===== src/rtl/usb3_tx_hp_framer.sv =====
// usb3_tx_hp_framer: frames one header packet + LCW into HPSTART, 3 header dwords and CRC-16/LCW words
module usb3_tx_hp_framer #(
  parameter int IDLE_GAP = 1
) (
  input  logic        local_clk,
  input  logic        reset,
  input  logic        hp_valid,
  input  logic [95:0] hp_data,
  input  logic [15:0] hp_lcw,
  output logic        hp_ready,
  output logic [31:0] raw_data,
  output logic [3:0]  raw_datak,
  output logic        raw_active,
  input  logic        raw_stall
);
  localparam logic [2:0] IDLE  = 3'd0;
  localparam logic [2:0] START = 3'd1;
  localparam logic [2:0] HDR0  = 3'd2;
  localparam logic [2:0] HDR1  = 3'd3;
  localparam logic [2:0] HDR2  = 3'd4;
  localparam logic [2:0] TAIL  = 3'd5;
  localparam logic [2:0] GAP   = 3'd6;

  logic [2:0]  state_q, state_d;
  logic [3:0]  gap_q, gap_d;
  logic [95:0] hdr_q, hdr_d;
  logic [15:0] lcw_q, lcw_d;
  logic [31:0] data_q, data_d;
  logic [3:0]  datak_q, datak_d;
  logic        active_q, active_d;
  logic        rdy_q, rdy_d;
  logic        accept;

  // header bytes go in transmit order, each byte LSB first; result inverted and bit-reversed per byte
  function automatic logic [15:0] crc16(input logic [95:0] h);
    logic [15:0] c;
    logic [15:0] r;
    c = 16'hFFFF;
    for (int i = 0; i < 96; i++)
      c = {c[14:0], 1'b0} ^ ((c[15] ^ h[i]) ? 16'h100B : 16'h0000);
    c = ~c;
    for (int i = 0; i < 8; i++) begin
      r[15-i] = c[8+i];
      r[7-i]  = c[i];
    end
    return r;
  endfunction

  function automatic logic [31:0] swap(input logic [31:0] d);
    return {d[7:0], d[15:8], d[23:16], d[31:24]};
  endfunction

  // a stalled edge holds the scrambler's current word, so nothing advances while raw_stall is high
  assign hp_ready = rdy_q & ~raw_stall;
  assign accept   = hp_valid & hp_ready;

  always_comb begin
    state_d = state_q;
    gap_d   = gap_q;
    hdr_d   = hdr_q;
    lcw_d   = lcw_q;
    if (!raw_stall) begin
      case (state_q)
        IDLE: begin
          gap_d = (gap_q != 4'd0) ? gap_q - 4'd1 : 4'd0;
          if (accept) begin
            state_d = START;
            hdr_d   = hp_data;
            lcw_d   = hp_lcw;
          end
        end
        START, HDR0, HDR1, HDR2: state_d = state_q + 3'd1;
        TAIL: begin
          state_d = GAP;
          gap_d   = 4'(IDLE_GAP - 1);
        end
        default: begin
          gap_d   = (gap_q != 4'd0) ? gap_q - 4'd1 : 4'd0;
          state_d = (gap_q <= 4'd1) ? IDLE : GAP;
        end
      endcase
    end
    data_d   = (state_d == START) ? 32'h5C5C5CF7 :
               (state_d == HDR0)  ? swap(hdr_q[31:0]) :
               (state_d == HDR1)  ? swap(hdr_q[63:32]) :
               (state_d == HDR2)  ? swap(hdr_q[95:64]) :
               (state_d == TAIL)  ? {crc16(hdr_q), lcw_q} : 32'h0;
    datak_d  = (state_d == START) ? 4'hF : 4'h0;
    active_d = (state_d >= START) && (state_d <= TAIL);
    rdy_d    = (state_d == IDLE) && (gap_d == 4'd0);
  end

  always_ff @(posedge local_clk) begin
    if (reset) begin
      state_q  <= IDLE;
      gap_q    <= 4'(IDLE_GAP);
      hdr_q    <= '0;
      lcw_q    <= '0;
      data_q   <= '0;
      datak_q  <= '0;
      active_q <= 1'b0;
      rdy_q    <= 1'b0;
    end else begin
      state_q  <= state_d;
      gap_q    <= gap_d;
      hdr_q    <= hdr_d;
      lcw_q    <= lcw_d;
      data_q   <= data_d;
      datak_q  <= datak_d;
      active_q <= active_d;
      rdy_q    <= rdy_d;
    end
  end

  assign raw_data   = data_q;
  assign raw_datak  = datak_q;
  assign raw_active = active_q;
endmodule


===== config.mk =====
export PLATFORM = ihp-sg13g2
export DESIGN_NAME = usb3_tx_hp_framer
export DESIGN_NICKNAME = d
export VERILOG_FILES = /design/src/rtl/usb3_tx_hp_framer.sv
export SDC_FILE = /design/constraint.sdc
export NUM_CORES = 1
export LEC_CHECK = 0
export ABC_AREA = 1
export BUFFER_PORTS_ARGS = -buffer_cell sg13g2_buf_2
export CORE_ASPECT_RATIO = 1.5
export CORE_MARGIN = 17
export CORE_UTILIZATION = 40
export DETAILED_ROUTE_END_ITERATION = 12
export PLACE_DENSITY = 0.6
export SYNTH_ARGS = -nofsm -noshare
export SYNTH_HDL_FRONTEND = slang
export SYNTH_SLANG_ARGS = --single-unit

===== constraint.sdc =====
create_clock -name local_clk -period 5.3 [get_ports local_clk]
set_input_delay 1.06 -clock local_clk [delete_from_list [all_inputs] [get_ports local_clk]]
set_output_delay 1.06 -clock local_clk [all_outputs]
set_load 0.02 [all_outputs]

Word-level counts from Yosys, hierarchy flattened
Cells that the tools add are included.
{"block": "word_totals", "register_bits": 157, "output_inout_bits": 38, "word_cells": 337}
{"block": "classes", "n_addsub": 2, "order_cmp": 3, "eq_ne": 10, "mux": 109, "bitwise_logic": 195, "n_reduce_logical": 9}
{"operator": "16-bit by 13-bit bitwise XOR with 16-bit output", "count": 95}
{"operator": "13-bit two-way mux", "count": 96}
{"operator": "32-bit two-way mux", "count": 4}
{"operator": "1-bit bitwise XOR", "count": 95}
{"operator": "31-bit two-way mux", "count": 1}
{"operator": "16-bit inverter", "count": 1}
{"operator": "12-bit inverter with 15-bit output", "count": 1}
{"operator": "3-bit by 2-bit == test with 1-bit output, second input constant", "count": 4}
{"operator": "3-bit == test, second input constant", "count": 4}
{"operator": "4-bit two-way mux", "count": 3}
{"operator": "3-bit two-way mux", "count": 3}
{"operator": "3-bit case mux with 3 select lines", "count": 1}
{"operator": "4-bit case mux with 2 select lines", "count": 1}
{"operator": "3-bit by 1-bit == test with 1-bit output, second input constant", "count": 2}
{"operator": "3-bit logical NOT", "count": 2}
{"operator": "4-bit by 1-bit <= comparator with 1-bit output, second input constant", "count": 1}
{"operator": "4-bit logical NOT", "count": 1}
{"operator": "4-bit nonzero test", "count": 1}
{"operator": "4-bit OR reduction", "count": 1}
{"operator": "4-bit by 1-bit subtractor with 4-bit output, second input constant", "count": 1}
{"operator": "3-bit by 1-bit adder with 3-bit output, second input constant", "count": 1}
{"operator": "3-bit by 1-bit greater-or-equal comparator with 1-bit output, second input constant", "count": 1}
{"operator": "3-bit <= comparator, second input constant", "count": 1}
{"operator": "3-bit AND reduction", "count": 1}
{"operator": "other kinds (4)", "count": 6}

Logic depth before layout (Yosys ltp)
Gate-level depths: netlist of the first run.
{"block": "depth", "depth_word": 293, "depth_mapped": 61}

Worst setup path before layout of the first run
Ideal clock, no wire load.
{"block": "synth_path", "kind": "register to register", "startpoint": "register hdr_q[2]", "endpoint": "register data_q[22] (netlist: raw_data[22])", "arrival_time_ns": 4.304, "required_ns": 5.180, "setup_slack_ns": 0.876, "path_stages_with_launch": 48, "period_less_slack_ns": 4.424, "path_cell_list": "dfrbpq_1 > buf_16 > xnor2_1 > buf_8 > nand2_2 > nand2_2 > nand2_2 > nand2_2 > buf_4 > xnor2_1 > nand2_2 > nand2_2 > nand2_1 > nand2_2 > buf_8 > xnor2_1 > nand2_2 > nand2_2 > [... 12 more ...] > xor2_1 > nand2_2 > nand2_2 > nand2_2 > nand2_2 > nand2_2 > nand2_2 > nand2_1 > nand2_2 > nand2_2 > nand2_2 > xor2_1 > xnor2_1 > xnor2_1 > xor2_1 > xor2_1 > a21oi_2 > nor2_2"}
{"block": "synth_via", "elab_chain_len": 148, "word_cells_on_any_way": 252, "classes_between": "mux (81); bitwise (171)"}
{"element": "start, declared", "line": "26", "rtl": "logic [95:0] hdr_q, hdr_d;"}
{"element": "start signal, assigned", "line": "106", "rtl": "hdr_q <= hdr_d;"}
{"element": "1-bit bitwise XOR *", "line": "40", "rtl": "c = {c[14:0], 1'b0} ^ ((c[15] ^ h[i]) ? 16'h100B : 16'h0000);"}
{"element": "13-bit two-way mux *", "line": "40"}
{"element": "16-bit by 13-bit bitwise XOR with 16-bit output * (4 in series)", "line": "40"}
{"element": "1-bit bitwise XOR", "line": "40"}
{"element": "13-bit two-way mux", "line": "40"}
{"element": "16-bit by 13-bit bitwise XOR with 16-bit output * (4 in series)", "line": "40"}
{"element": "1-bit bitwise XOR", "line": "40"}
{"element": "13-bit two-way mux", "line": "40"}
{"element": "[... 125 more ...]"}
{"element": "13-bit two-way mux", "line": "40"}
{"element": "16-bit by 13-bit bitwise XOR with 16-bit output * (2 in series)", "line": "40"}
{"element": "16-bit inverter *", "line": "41", "rtl": "c = ~c;"}
{"element": "32-bit two-way mux *", "line": "87", "rtl": "(state_d == TAIL) ? {crc16(hdr_q), lcw_q} : 32'h0;"}
{"element": "32-bit two-way mux *", "line": "86", "rtl": "(state_d == HDR2) ? swap(hdr_q[95:64]) :"}
{"element": "32-bit two-way mux *", "line": "85", "rtl": "(state_d == HDR1) ? swap(hdr_q[63:32]) :"}
{"element": "32-bit two-way mux *", "line": "84", "rtl": "(state_d == HDR0) ? swap(hdr_q[31:0]) :"}
{"element": "31-bit two-way mux *", "line": "83", "rtl": "data_d = (state_d == START) ? 32'h5C5C5CF7 :"}
{"element": "end signal, assigned", "line": "108", "rtl": "data_q <= data_d;"}
{"element": "end, declared", "line": "28", "rtl": "logic [31:0] data_q, data_d;"}
Mark *: on every way between the ends. The rest lies on a longest branch, timed or not.
A chain may end at the register's enable or synchronous reset.

Final worst setup path of the first run
{"block": "layout_path", "startpoint": "register hdr_q[2]", "endpoint": "register data_q[27] (netlist: raw_data[27])"}
{"block": "layout_via", "elab_chain_len": 144, "word_cells_on_any_way": 246, "classes_between": "mux (78); bitwise (168)"}
{"element": "1-bit bitwise XOR *", "line": "40"}
{"element": "13-bit two-way mux *", "line": "40"}
{"element": "16-bit by 13-bit bitwise XOR with 16-bit output * (4 in series)", "line": "40"}
{"element": "1-bit bitwise XOR or 16-bit by 13-bit bitwise XOR with 16-bit output (tied branches)", "line": "40"}
{"element": "13-bit two-way mux or 16-bit by 13-bit bitwise XOR with 16-bit output (tied branches)", "line": "40"}
{"element": "16-bit by 13-bit bitwise XOR with 16-bit output * (4 in series)", "line": "40"}
{"element": "1-bit bitwise XOR or 16-bit by 13-bit bitwise XOR with 16-bit output (tied branches)", "line": "40"}
{"element": "13-bit two-way mux or 16-bit by 13-bit bitwise XOR with 16-bit output (tied branches)", "line": "40"}
{"element": "[... 113 more ...]"}
{"element": "13-bit two-way mux or 16-bit by 13-bit bitwise XOR with 16-bit output (tied branches)", "line": "40"}
{"element": "16-bit by 13-bit bitwise XOR with 16-bit output * (10 in series)", "line": "40"}
{"element": "16-bit inverter *", "line": "41"}
{"element": "32-bit two-way mux *", "line": "87"}
{"element": "32-bit two-way mux *", "line": "86"}
{"element": "32-bit two-way mux *", "line": "85"}
{"element": "32-bit two-way mux *", "line": "84"}
{"element": "31-bit two-way mux *", "line": "83"}
Marks and branches as above.

==> qor.yml, run 1 <==
grt_max_degree: 17
place_inst: 2164
end_kind: "flop"
finalWorstSetupSlack_ns: 0.248
num_rows: 78
syn_area_um2: 23700
n_tap_cell: 0
first_iter_violations: 1020
worst_pin_slew_ns: 0.470
startpoint_type: "flop"
antenna_cells: 0
die_y_um: 332
fin_cells: 2252
ys_seq_area_share_pct: 31.8
outcome: "finished with violations"
dpl_worst_slack_ns: -0.213
cts_hold_buf: 0
fillCellCount: 3657
synth.avg_cell_area_um2: 12.7
synth.distinct_cells: 30
drive_gt1_share_pct: 17.8
tritoncts_num_sinks: 154
cp_data_arrival_time_ns: 5.23
antenna_found_initial: 0
slowest_delay_ns: 0.19
start_util_pct: 40.6
grt_pass1_wl_mm: 93.3
ctsHtreeMaxLevel: 5
track_usage_pct: 10.9
whs_ns: 0.286
antenna_left: 0
maxCapViolations: 0
critPathKind: "flop to flop"
ys_warn_count: 1
syn_inst: 1871
viasPerCell: 5.99
drv_fanout: 1
relSlewSlack_pct: 81.3
nets: 2364
dr.pass1.iters: 4
core_um2: 58400
finalMaxSlewViolations: 0
max_freq_mhz: 198
clockBufferDepth: 3
wl_per_cell_um: 28.9
ios: 154
cts-root-buf: "buf_16"
finClkSkew_ns: 0.0210
hp-class: "flop to flop"
route.detailed.drc: 0
violations: "fanout limit"
cts_made_buffers: 49
dieArea_um2: 77400
io_buffers: 153
insertion_delay_ns: 0.31
finalHoldViolCount: 0
dp_hpwl_mm: 55.5
period_share_pct: 95.3
cpMostUsedCell: "nand2_1"
period_minus_slack_ns: 5.05
critPathMaxFanout: 7
cp_top_family: "simple AND/OR/NAND/NOR gates"
vias: 13500
worst_ep_required_time_ns: 5.48
grt-ovfl-total: 0
crit_buf_inv: 5
cts_tree: "done"
setup_viol: 0
die_x_um: 233
cp_slowest_cell: "dfrbpq_1"
synth-main-ff-cell: "dfrbpq_1"
clk_pin_slew_ns: 0.02
grt_pass1_vias: 12600
area_growth_pct: 18.9
synth-seq-cells: 154
gp_congestion: 0.541
totalWireLength_mm: 65.0
layout by cell type (no fill, tap or decap), drive strengths merged:
| cell | netlist | final |
|---|---|---|
| tiehi | 1 | 154 |
| buf | 100 | 323 |
| nor2b | 1 | 1 |
| a22oi | 26 | 26 |
| and2 | 3 | 3 |
| a221oi | 26 | 26 |
| nand2b | 27 | 27 |
| a21o | 1 | 1 |
| nand3 | 154 | 154 |
| xor2 | 27 | 27 |
| o21ai | 132 | 132 |
| nor4 | 1 | 1 |
| xnor2 | 218 | 218 |
| nor2 | 26 | 26 |
| nand2 | 636 | 636 |
| nor3 | 4 | 4 |
| inv | 181 | 187 |
| a21oi | 152 | 152 |
| dfrbpq | 154 | 154 |
cell families after synthesis:
family | share of synthesized area [%]
AO/OA/AOI/OAI | 13.8
AND/OR/NAND/NOR | 30.1
XOR/XNOR | 15.0
other | 0.0306
buffers and inverters | 9.39
flip-flops | 31.8
path summary, 6_finish.rpt:
check                           startpoint            to  slack (ns)  cells after the start
worst max-delay path              hdr_q[2]  raw_data[27]        0.25                     49
worst min-delay path              lcw_q[7]      lcw_q[7]        0.29                      2
worst max register to register    hdr_q[2]  raw_data[27]        0.25                     49
worst min register to register    lcw_q[7]      lcw_q[7]        0.29                      2
final cells by class:
type | instances | area [um^2] | area share, %
Clock buffer | 49 | 2220 | 7.88
Clock inverter | 6 | 32.7 | 0.116
Inverter | 181 | 1000 | 3.55
Multi-Input combinational cell | 1434 | 14000 | 49.6
Sequential cell | 154 | 7550 | 26.7
Tie cell | 154 | 1120 | 3.96
Timing Repair Buffer | 274 | 2310 | 8.18
flip-flops by register name (all words and copies together) (netlist names):
| signal | cells |
|---|---|
| raw_active | 1 |
| rdy_q | 1 |
| lcw_q | 16 |
| raw_data | 32 |
| raw_datak | 1 |
| state_q | 3 |
| gap_q | 4 |
| hdr_q | 96 |
worst reg2reg max path: cells and delay by family, from the launching register on:
kind	cells	stage delay, ns
buf+inv	5	0.56
flops	1	0.19
xor+xnor	6	0.80
compound gates	1	0.09
simple gates	37	3.28
synthesized netlist by cell type (2+ instances only):
cell type	number	area [um^2]
inv_2	6	43.5
nor3_1	4	36.3
a221oi_1	26	377
inv_1	174	947
nor2_1	25	181
xnor2_1	218	3160
a21oi_1	149	1350
nand2b_2	3	43.5
buf_1	64	464
o21ai_1	132	1200
buf_2	2	18.1
a22oi_1	26	282
buf_16	3	136
nand2_2	163	1770
nand3_1	154	1400
buf_4	15	218
xor2_1	27	392
a21oi_2	3	43.5
buf_8	16	377
and2_1	3	27.2
nand2_1	473	3430
dfrbpq_1	154	7540
nand2b_1	24	218
metrics by stage:
stage / cell area (um^2) / TNS [ns] / util (%)
after floorplan: 24900 / 0 / -
after global placement: 25700 / -0.341 / 43.9
after detailed placement: 25700 / -1.03 / 43.9
after CTS: 28000 / 0 / 47.8
after global routing: 28200 / -0.112 / 48.3
final: 28200 / 0 / 48.3
per-layer routing:
metal   up-vias  track usage [%]  wire (um)
Metal5        -                0          3
Metal3      551             14.9      25200
Metal1     6715                -          -
Metal4        2            0.754       5730
Metal2     6212             29.3      34000
timing repair:
| item | in CTS | in global routing |
|---|---|---|
| cloned | 0 | 0 |
| gates resized for setup | 2 | 8 |
| setup buffers | 4 | 29 |
| pin swaps | 4 | 18 |
| hold endpoints to repair | 0 | 0 |
| endpoints found under the setup margin | 9 | 16 |
Power of run 1 is not shown: default switching activity piles up to over one toggle a cycle in this logic, so the estimate is an artifact.
==> inputs of run 2 (changes only) <==
--- a/config.mk
+++ b/config.mk
@@ -11,7 +11,7 @@
 export CORE_MARGIN = 17
 export CORE_UTILIZATION = 40
 export DETAILED_ROUTE_END_ITERATION = 12
-export PLACE_DENSITY = 0.6
+export PLACE_DENSITY = 0.62
 export SYNTH_ARGS = -nofsm -noshare
 export SYNTH_HDL_FRONTEND = slang
 export SYNTH_SLANG_ARGS = --single-unit
==> constraint.sdc (replaced) <==
create_clock -name local_clk -period 4.6 [get_ports local_clk]
set_input_delay 0.92 -clock local_clk [delete_from_list [all_inputs] [get_ports local_clk]]
set_output_delay 0.92 -clock local_clk [all_outputs]
set_load 0.02 [all_outputs]
==> run 2 against run 1 <==
Against the previous run: critical endpoint is now raw_data[17]; maximum frequency rose by 11%; via count up 9.3%; worst hold slack improved by 0.0085 ns; clock-buffer cell count is the same; design area is 11% higher; sequential cell count did not move; register-to-register slack got worse by 0.20 ns; the run still ends with fanout limit unresolved; die area did not move.
==> qor.yml, run 2 (same netlist as run 1, synthesis figures left out) <==
grt_max_degree: 17
period_minus_slack_ns: 4.55
hp-start: "lcw_q[7]"
r2r_slack_ns: 0.05
ios: 154
cts_made_buffers: 49
nets: 2662
min_to: "lcw_q[7]"
worst_ep_required_time_ns: 4.77
setup_viol: 0
reg2regPathDepth: 52
clk_pin_slew_ns: 0.02
grt_pass1_vias: 13200
cpMostUsedCell: "nand2_2"
violations: "fanout limit"
antenna_left: 0
clockBufferDepth: 3
io_buffers: 153
drive_gt1_share_pct: 23.3
cts_hold_buf: 0
maxCapViolations: 0
most-common-layout-cells: "nand2_1, buf_1, nand2_2"
rsz0062_at_grt: "yes"
dieArea_um2: 77400
regArea_um2: 7560
outcome: "finished with violations"
route.detailed.drc: 0
critPathMaxFanout: 6
start_util_pct: 40.6
metal2Wirelength_mm: 34.9
multi_input_area_um2: 14400
cp_top_family: "simple AND/OR/NAND/NOR gates"
largest_register_ffs: 96
period_share_pct: 98.9
tritoncts_num_sinks: 154
finClkSkew_ns: 0.0261
grt-ovfl-total: 0
first_iter_violations: 1279
dr.pass1.iters: 5
cts-root-buf: "buf_16"
worst_pin_slew_ns: 0.345
end_kind: "flop"
rr_endpoint: "raw_data[17]"
antenna_found_initial: 0
die_x_um: 233
track_usage_pct: 11.2
fillCellCount: 3477
final_common_cell: "nand2_1"
grt_pass1_wl_mm: 96.5
vias: 14700
n_tap_cell: 0
num_rows: 78
finalMaxSlewViolations: 0
critPathKind: "flop to flop"
drv_fanout: 1
reg2reg_from: "hdr_q[0]"
whs_ns: 0.295
hp-class: "flop to flop"
startpoint_type: "flop"
crit_buf_inv: 12
core_um2: 58400
slowest_delay_ns: 0.21
die_y_um: 332
ctsHtreeMaxLevel: 5
cp_slowest_cell: "dfrbpq_2"
wl_metal3_mm: 25.1
holdPathStages: 2
dp_hpwl_mm: 56.7
viasPerCell: 5.78
cts_tree: "done"
regMostFlops: "hdr_q"
relSlewSlack_pct: 86.2
wl_metal4_mm: 8.15
insertion_delay_ns: 0.31
area_growth_pct: 31.8
finalHoldViolCount: 0
max_freq_mhz: 220
cp_data_arrival_time_ns: 4.72
totalWireLength_mm: 68.2
wl_per_cell_um: 26.7
antenna_cells: 0
gp_congestion: 0.540
## run 2: cell count changes in the layout (fill, tap and decap cells not counted), sizes merged
cell,change
buf,+298
## run 2: worst max path at each step
stage                         endpoint  depth (start not counted)  slack [ns]      from
after floorplan           raw_data[22]                         47        0.18  hdr_q[2]
after global placement    raw_data[17]                         45       -0.13  hdr_q[2]
after detailed placement  raw_data[25]                         47       -0.21  hdr_q[2]
after CTS                 raw_data[17]                         45       0.004  hdr_q[3]
after global routing      raw_data[22]                         43       -0.22  hdr_q[0]
final                     raw_data[17]                         52        0.05  hdr_q[0]
## run 2: metrics by stage
| stage | setup slack (ns) | utilization [%] | area [um^2] | setup TNS (ns) | cells |
|---|---|---|---|---|---|
| after global placement | -0.127 | 46.8 | 27300 | -0.686 | 2374 |
| final | 0.0508 | 53.5 | 31300 | 0 | 2550 |
| after detailed placement | -0.205 | 46.8 | 27300 | -1.77 | 2374 |
| after floorplan | 0.176 | - | 24900 | 0 | 2024 |
| after global routing | -0.224 | 53.5 | 31300 | -2.78 | 2550 |
| after CTS | 0.00380 | 50.9 | 29800 | 0 | 2445 |
## run 2: tightest hold or removal path, cell delays in order (launching register included)
cell and delay, ns:
dfrbpq_1 0.18, inv_1 0.04, a21oi_1 0.05
## run 2: timing repair
item,in CTS,in global routing
hold endpoints to repair,0,0
gates resized for setup,10,166
setup endpoints to repair,16,16
setup buffers,16,107
pin swaps,20,174
## run 2: area by class of cell
cell class | count | area share (%)
Clock buffer | 49 | 7.10
Clock inverter | 6 | 0.104
Sequential cell | 154 | 24.1
Inverter | 181 | 3.23
Multi-Input combinational cell | 1434 | 46.1
Tie cell | 154 | 3.57
Timing Repair Buffer | 572 | 15.7
## run 2: metal layers
layer	vias to the layer above	GRT usage, %	share of wire (%)
Metal1	7322	-	-
Metal2	6682	29.9	51
Metal3	727	15.0	37
Metal4	4	1.39	12
Metal5	-	0	0.035
Power of run 2 is left out for the same reason.
==> inputs of run 3 (changes only) <==
--- a/config.mk
+++ b/config.mk
@@ -11,7 +11,6 @@
 export CORE_MARGIN = 17
 export CORE_UTILIZATION = 40
 export DETAILED_ROUTE_END_ITERATION = 12
-export PLACE_DENSITY = 0.62
 export SYNTH_ARGS = -nofsm -noshare
 export SYNTH_HDL_FRONTEND = slang
 export SYNTH_SLANG_ARGS = --single-unit
==> run 3 against run 2 <==
Against the previous run: the run ends with fanout limit, setup timing unresolved; maximum frequency shrank 2.2%; worst hold slack got worse by 0.0055 ns; via count increased by 1.2%; sequential cell count unchanged; largest cell class unchanged.
==> qor.yml, run 3 (same netlist as run 1, synthesis figures left out) <==
outcome: "finished with violations"
violations: "fanout limit, setup timing"
hp-start: "lcw_q[6]"
critPathMaxFanout: 5
reg2regPathDepth: 46
grt-ovfl-total: 0
critPathKind: "flop to flop"
grt_pass1_wl_mm: 96.2
finalHoldViolCount: 0
maxCapViolations: 0
wl_per_cell_um: 26.7
vias: 14900
grt_max_degree: 17
finalWorstSetupSlack_ns: -0.0499
period_share_pct: 101
crit_buf_inv: 11
cts_hold_buf: 0
tritoncts_num_sinks: 154
hp-class: "flop to flop"
dr.pass1.iters: 5
startpoint_type: "flop"
dieArea_um2: 77400
slowest_delay_ns: 0.22
worst_pin_slew_ns: 0.490
most-common-layout-cells: "nand2_1, buf_1, nand2_2"
clk_pin_slew_ns: 0.02
antenna_found_initial: 0
setup_viol: 8
worst_ep_required_time_ns: 4.77
ctsHtreeMaxLevel: 5
metal2Wirelength_mm: 35.5
start_util_pct: 40.6
area_growth_pct: 31.8
grt_pass1_vias: 13300
relSlewSlack_pct: 80.5
cts_tree: "done"
top_layer: "Metal5"
largest_register_ffs: 96
cp_data_arrival_time_ns: 4.82
gp_congestion: 0.562
die_x_um: 233
finClkSkew_ns: 0.0197
insertion_delay_ns: 0.30
cts-root-buf: "buf_16"
final_common_cell: "nand2_1"
period_minus_slack_ns: 4.65
cp_slowest_cell: "dfrbpq_1"
place_inst: 2380
num_rows: 78
rsz0062_at_grt: "yes"
cpMostUsedCell: "nand2_2"
n_tap_cell: 0
core_um2: 58400
die_y_um: 332
cp.depth: 46
drive_gt1_share_pct: 22.4
clockBufferDepth: 3
route.detailed.drc: 0
ios: 154
holdPathStages: 2
dp_hpwl_mm: 56.4
end_kind: "flop"
totalWireLength_mm: 68.4
cp_top_family: "simple AND/OR/NAND/NOR gates"
max_freq_mhz: 215
cts_made_buffers: 49
fin_cells: 2565
viasPerCell: 5.82
finalMaxSlewViolations: 0
io_buffers: 153
wl_metal4_mm: 8.79
fillCellCount: 3401
drv_fanout: 1
antenna_left: 0
track_usage_pct: 11.1
reg2reg_from: "hdr_q[3]"
antenna_cells: 0
wl_metal3_mm: 24.1
first_iter_violations: 1264
nets: 2677
startpoint: "hdr_q[3]"
regMostFlops: "hdr_q"
-- run 3: cell count changes in the layout (fill, tap and decap cells not counted), moves of 2 or more --
cell,previous run,this run
buf_4,6,9
buf_1,340,360
a21oi_1,143,141
inv_1,178,176
a21oi_2,9,11
dfrbpq_2,7,5
dfrbpq_1,147,149
nand2_2,283,267
buf_8,22,16
buf_2,204,202
nand2_1,353,369
-- run 3: worst register-to-register path, delay by kind of cell (launching register included) --
| family | cells | stage delay [ns] |
|---|---|---|
| and+or+nand+nor | 28 | 2.27 |
| buffers and inverters | 11 | 1.14 |
| xor gates and xnor gates | 6 | 0.82 |
| DFF | 1 | 0.22 |
| AOI/OAI and AO/OA | 1 | 0.08 |
-- run 3: routing by layer --
layer	up-vias	global-route usage [%]
Metal5	-	0
Metal1	7348	-
Metal3	826	14.3
Metal4	6	1.94
Metal2	6737	30.0
-- run 3: metrics by stage --
step	TNS (ns)	worst slack (ns)	utilization [%]	instance area, um^2	hold WS [ns]
3_3_place_gp	-0.0402	-0.0251	46.8	27400	0.280
5_1_grt	-4.35	-0.355	53.5	31300	0.302
6_report	-0.204	-0.0499	53.5	31300	0.289
4_1_cts	0	0.00107	51.0	29800	0.289
3_5_place_dp	-1.77	-0.214	46.8	27400	0.281
2_1_floorplan	0	0.176	-	24900	0.267
-- run 3: final timing paths --
check	slack [ns]	endpoint
min reg2reg	0.29	lcw_q[6]
min	0.29	lcw_q[6]
max reg2reg	-0.05	raw_data[17]
max	-0.05	raw_data[17]
-- run 3: final cells by class --
cell class                 instances  area (um^2)  share of cell area, %
clock buffer                      49         2220                   7.10
clock inverter                     6         32.7                  0.104
inverter                         181         1020                   3.26
multi-input combinational       1434        14400                   46.0
sequential                       154         7550                   24.1
tie                              154         1120                   3.57
timing repair buffer             587         4950                   15.8
-- run 3: what timing repair did --
action                     4_1_cts  5_1_grt
gates resized for setup          8      163
setup endpoints to repair       16       16
setup buffers                   21      115
pin swaps                       14      169
Power of run 3 is left out for the same reason.
